==> src/rtl/dac_generator_ad56x3.sv <==
// dac_generator_ad56x3: ramp generator streaming samples into a 24-bit AD56x3 SPI frame driver; ports clk, reset in; dacSync, dacSclk, dacDin out
module dac_generator_ad56x3 #(
  parameter string SIGN_A = "UNSIGNED",
  parameter string SIGN_B = "UNSIGNED",
  parameter int DATA_WIDTH = 14,
  parameter int INCREASE_RATE = 1
) (
  input logic clk,
  input logic reset,
  output logic dacSync,
  output logic dacSclk,
  output logic dacDin
);
  typedef enum logic [1:0] {IDLE, SHIFT, GAP} state_t;
  localparam bit sgn_a = (SIGN_A == "SIGNED");
  localparam bit sgn_b = (SIGN_B == "SIGNED");
  state_t state;
  logic [DATA_WIDTH-1:0] cnt, asoData, asiData, conv;
  logic ch, asoValid, asiValid, asoChannel, asiChannel, asoRdy, asiRdy, gen_xfer, drv_xfer;
  logic [23:0] word, sh;
  logic [5:0] cyc;
  always_comb begin
    asoValid = ~reset;
    asoChannel = ch;
    asoData = ch ? ~cnt : cnt;
    asiValid = asoValid;
    asiChannel = asoChannel;
    asiData = asoData;
    asiRdy = ~reset & (state == IDLE);
    asoRdy = asiRdy;
    gen_xfer = asoValid & asoRdy;
    drv_xfer = asiValid & asiRdy;
    conv = asiData ^ {(asiChannel ? sgn_b : sgn_a), {(DATA_WIDTH-1){1'b0}}};
    word = {5'b00011, 2'b00, asiChannel, 16'(conv) << (16 - DATA_WIDTH)};
  end
  always_ff @(posedge clk) begin
    if (reset) begin
      state <= IDLE;
      cnt <= '0;
      ch <= 1'b0;
      sh <= '0;
      cyc <= '0;
      dacSync <= 1'b1;
      dacSclk <= 1'b1;
      dacDin <= 1'b0;
    end else begin
      if (gen_xfer) begin
        ch <= ~ch;
        if (ch) cnt <= cnt + DATA_WIDTH'(INCREASE_RATE);
      end
      case (state)
        IDLE: if (drv_xfer) begin
          state <= SHIFT;
          sh <= {word[22:0], 1'b0};
          cyc <= '0;
          dacSync <= 1'b0;
          dacSclk <= 1'b1;
          dacDin <= word[23];
        end
        SHIFT: begin
          cyc <= cyc + 6'd1;
          if (!cyc[0]) dacSclk <= 1'b0;
          else if (cyc == 6'd47) begin
            state <= GAP;
            cyc <= '0;
            dacSync <= 1'b1;
            dacSclk <= 1'b1;
            dacDin <= 1'b0;
          end else begin
            dacSclk <= 1'b1;
            dacDin <= sh[23];
            sh <= {sh[22:0], 1'b0};
          end
        end
        GAP: begin
          cyc <= cyc + 6'd1;
          if (cyc[0]) state <= IDLE;
        end
        default: state <= IDLE;
      endcase
    end
  end
endmodule

==> config.mk <==
export PLATFORM = ihp-sg13g2
export DESIGN_NAME = dac_generator_ad56x3
export DESIGN_NICKNAME = d
export VERILOG_FILES = /design/src/rtl/dac_generator_ad56x3.sv
export SDC_FILE = /design/constraint.sdc
export NUM_CORES = 1
export LEC_CHECK = 0
export BUFFER_PORTS_ARGS = -buffer_cell sg13g2_buf_2
export CAP_MARGIN = 20
export CORE_MARGIN = 30
export CORE_UTILIZATION = 63
export CTS_BUF_LIST = sg13g2_buf_8
export CTS_CLUSTER_DIAMETER = 80
export DETAILED_ROUTE_END_ITERATION = 12
export PLACE_DENSITY = 0.92
export SLEW_MARGIN = 30
export SYNTH_ARGS = -nofsm -noshare
export SYNTH_HDL_FRONTEND = slang
export SYNTH_SLANG_ARGS = --single-unit
==> constraint.sdc <==
create_clock -name clk -period 1.6 [get_ports clk]
set_clock_uncertainty 0.05 [all_clocks]
set_input_delay 0.16 -clock clk [delete_from_list [all_inputs] [get_ports clk]]
set_output_delay 0.16 -clock clk [all_outputs]
set_load 0.02 [all_outputs]
==> results_dict.tcl <==
set metrics [dict create \
    fin_crit_ns 1.44 \
    drt-total-wl_um 6390 \
    worstHoldStart "reset" \
    fin_setup_tns_ns 0 \
    grt_start_max_net_pins 9 \
    vias 1936 \
    ys_seq_elements 47 \
    ant_nets 0 \
    critical_path_class "register to register" \
    dp_hpwl_um 4810 \
    drc 0 \
    fmax_mhz 694 \
    die_area_mm2 0.0209 \
    cts_setup_buffers 0 \
    grt_overflow 0 \
    whs_ns 0.184 \
    cp.required_ns 1.60 \
    num-nets-final 347 \
    setup_viol 0 \
    grt_pass1_vias 1940 \
    drv_fanout 0 \
    finalCritPeriodShare 0.900 \
    drive_gt1_frac 0.0465 \
    cp_common_cell "buf_1" \
    crit_path_cell_trace "and3_2 -> nand4_1 -> o21ai_1 -> buf_1 -> buf_1 -> nand2b_1 -> a21oi_1" \
    clock_sinks 47 \
    critPathMaxStageDelay_ns 0.21 \
    cp_max_fo 8 \
    critPathLaunchType "register" \
    drtIter0Drc 109 \
    status "completed" \
    io_pins 5 \
    start_util 0.647 \
    clk_latency_ns 0.17 \
    wire_per_inst_um 18.6 \
    gp_congestion 0.469 \
    drv_cap 0 \
    utilization 0.728 \
    syn_avg_cell_area_um2 16.3 \
    clk_pin_slew_ns 0.03 \
    cts_root_buf "buf_8" \
    ys_warn_count 1 \
    coreArea_mm2 0.00699 \
    hold_path_class "input port to register" \
    p_leak_nw 147 \
    grt_first_pass_wirelength_um 10900 \
    clockBufferDepth 2 \
    ctsResizeCount 0 \
    ctsHoldBuffers 0 \
    end_kind "register" \
    h-tree-depth 3 \
    io_buffer_count 4 \
    antenna_found_initial 0 \
    cts_buffers 9 \
    post_drt_via_cell_ratio 5.63 \
    nFillCells 295 \
    dr.pass1.iters 4 \
    synthDistinctLibCells 30 \
    hold_viol_final 0 \
    worstReg2RegStart "cyc[1]" \
    worst_pin_slew_ns 0.267 \
    nWellTaps 0 \
    n_antenna_cell 0 \
    synthToLayoutAreaGrowth_pct 12.5 \
    holdPathStages 3 \
    cpMaxStageDelayCell "dfrbpq_1" \
    peakVddDrop_mv 5.13 \
    track_usage 0.0431 \
    row_count 22 \
    fp.dieW_um 145 \
    ys_seq_area_frac 0.509 \
    drv_slew 0 \
    syn_area_mm2 0.00452 \
    r2r_cells 7 \
    cp-startpoint "cyc[1]" \
    p_total_w 0.00251 \
    tritoncts "done" \
    rsz0062_at_grt "false" \
    p_per_area_mw_per_mm2 494 \
    slew_headroom 0.893 \
    syn_inst 278 \
    crit_arrival_ns 1.44 \
    rrSetupSlack_ns 0.16 \
    die_y_um 145 \
]
## stage by stage
| stage | cell area, um2 | worst slack, ns | cells |
|---|---|---|---|
| global route | 5090 | 0.0265 | 344 |
| floorplan | 4860 | 0.287 | 324 |
| global placement | 4870 | 0.305 | 334 |
| finish | 5090 | 0.159 | 344 |
| CTS | 5090 | 0.185 | 344 |
| detailed placement | 4870 | 0.197 | 334 |
## worst paths after layout
kind	endpoint
setup / recovery	sh[15]
hold / removal	state[0]
setup reg to reg	sh[15]
hold reg to reg	sh[4]
## sequential cells by signal (all words and copies together) (netlist names)
register    flops
asiChannel      1
cnt            14
cyc             6
dacDin          1
dacSclk         1
dacSync         1
sh             21
state           2
## routing by layer
| metal | vias up | GRT usage | wire (um) |
|---|---|---|---|
| Metal5 | - | 0 | 0 |
| Metal4 | 0 | 0 | 134 |
| Metal3 | 35 | 0.0657 | 2630 |
| Metal1 | 1054 | - | - |
| Metal2 | 847 | 0.112 | 3620 |
## worst max-delay path: cells and delay by family (launching register included)
family	cells	cell delay, ns
DFF	1	0.21
and+or+nand+nor	3	0.46
AOI/OAI and AO/OA	2	0.24
buffers and inverters	2	0.35
## cell type report
class	instances	area, um2	area share
inverter	9	49.0	0.00963
clock buffer	9	212	0.0417
sequential	47	2300	0.453
tie	47	341	0.0670
clock inverter	1	5.44	0.00107
timing repair buffer	30	225	0.0442
multi-input combinational	201	1950	0.384
## Yosys cell counts
| library cell | n | share of area |
|---|---|---|
| nand3_1 | 6 | 0.012 |
| nand2_1 | 24 | 0.039 |
| mux2_1 | 1 | 0.0040 |
| nor4_1 | 1 | 0.0024 |
| dfrbpq_1 | 47 | 0.51 |
| a22oi_1 | 6 | 0.014 |
| nand2b_2 | 1 | 0.0032 |
| nor3_1 | 7 | 0.014 |
| inv_1 | 9 | 0.011 |
| o21ai_1 | 11 | 0.022 |
| and3_2 | 1 | 0.0028 |
| a21oi_1 | 40 | 0.080 |
| tiehi | 1 | 0.0016 |
| nand4_1 | 5 | 0.012 |
| and3_1 | 1 | 0.0028 |
| nor2b_1 | 3 | 0.0060 |
| buf_16 | 1 | 0.010 |
| nand2b_1 | 15 | 0.030 |
| and2_1 | 6 | 0.012 |
| and4_1 | 2 | 0.0064 |
| buf_2 | 6 | 0.012 |
| xnor2_1 | 18 | 0.058 |
| nor2_1 | 37 | 0.059 |
| buf_1 | 12 | 0.019 |
| buf_8 | 1 | 0.0052 |
| or2_1 | 1 | 0.0020 |
| or3_1 | 1 | 0.0028 |
| nor4_2 | 1 | 0.0048 |
| a221oi_1 | 3 | 0.0096 |
| xor2_1 | 10 | 0.032 |
## kinds of logic after synthesis
| kind of cell | share of synthesized area |
|---|---|
| muxes | 0.00401 |
| other | 0.00161 |
| AOI/OAI and AO/OA | 0.126 |
| DFF | 0.509 |
| buffers and inverters | 0.0574 |
| and+or+nand+nor | 0.211 |
| xor gates and xnor gates | 0.0899 |
## placed cells by master, fill, tap and decap left out, types with 2 or more instances in the layout
cell	synthesis	routed
inv_1	9	10
and4_1	2	2
buf_1	12	26
and2_1	6	6
nand3_1	6	6
xnor2_1	18	18
nand4_1	5	5
o21ai_1	11	11
xor2_1	10	10
nand2b_1	15	15
buf_2	6	4
dfrbpq_1	47	47
nor2b_1	3	3
a22oi_1	6	6
nor3_1	7	7
nand2_1	24	24
a21oi_1	40	40
buf_8	1	9
tiehi	1	47
a221oi_1	3	3
nor2_1	37	37
## power by group
part	total [W]	switching [W]	internal [W]
clock network	0.000692	0.000277	0.000415
registers	0.00166	0.0000182	0.00164
logic	0.000166	0.000101	0.0000652
total	0.00251	0.000396	0.00212
No activity file was read; power rests on OpenSTA's default activity.
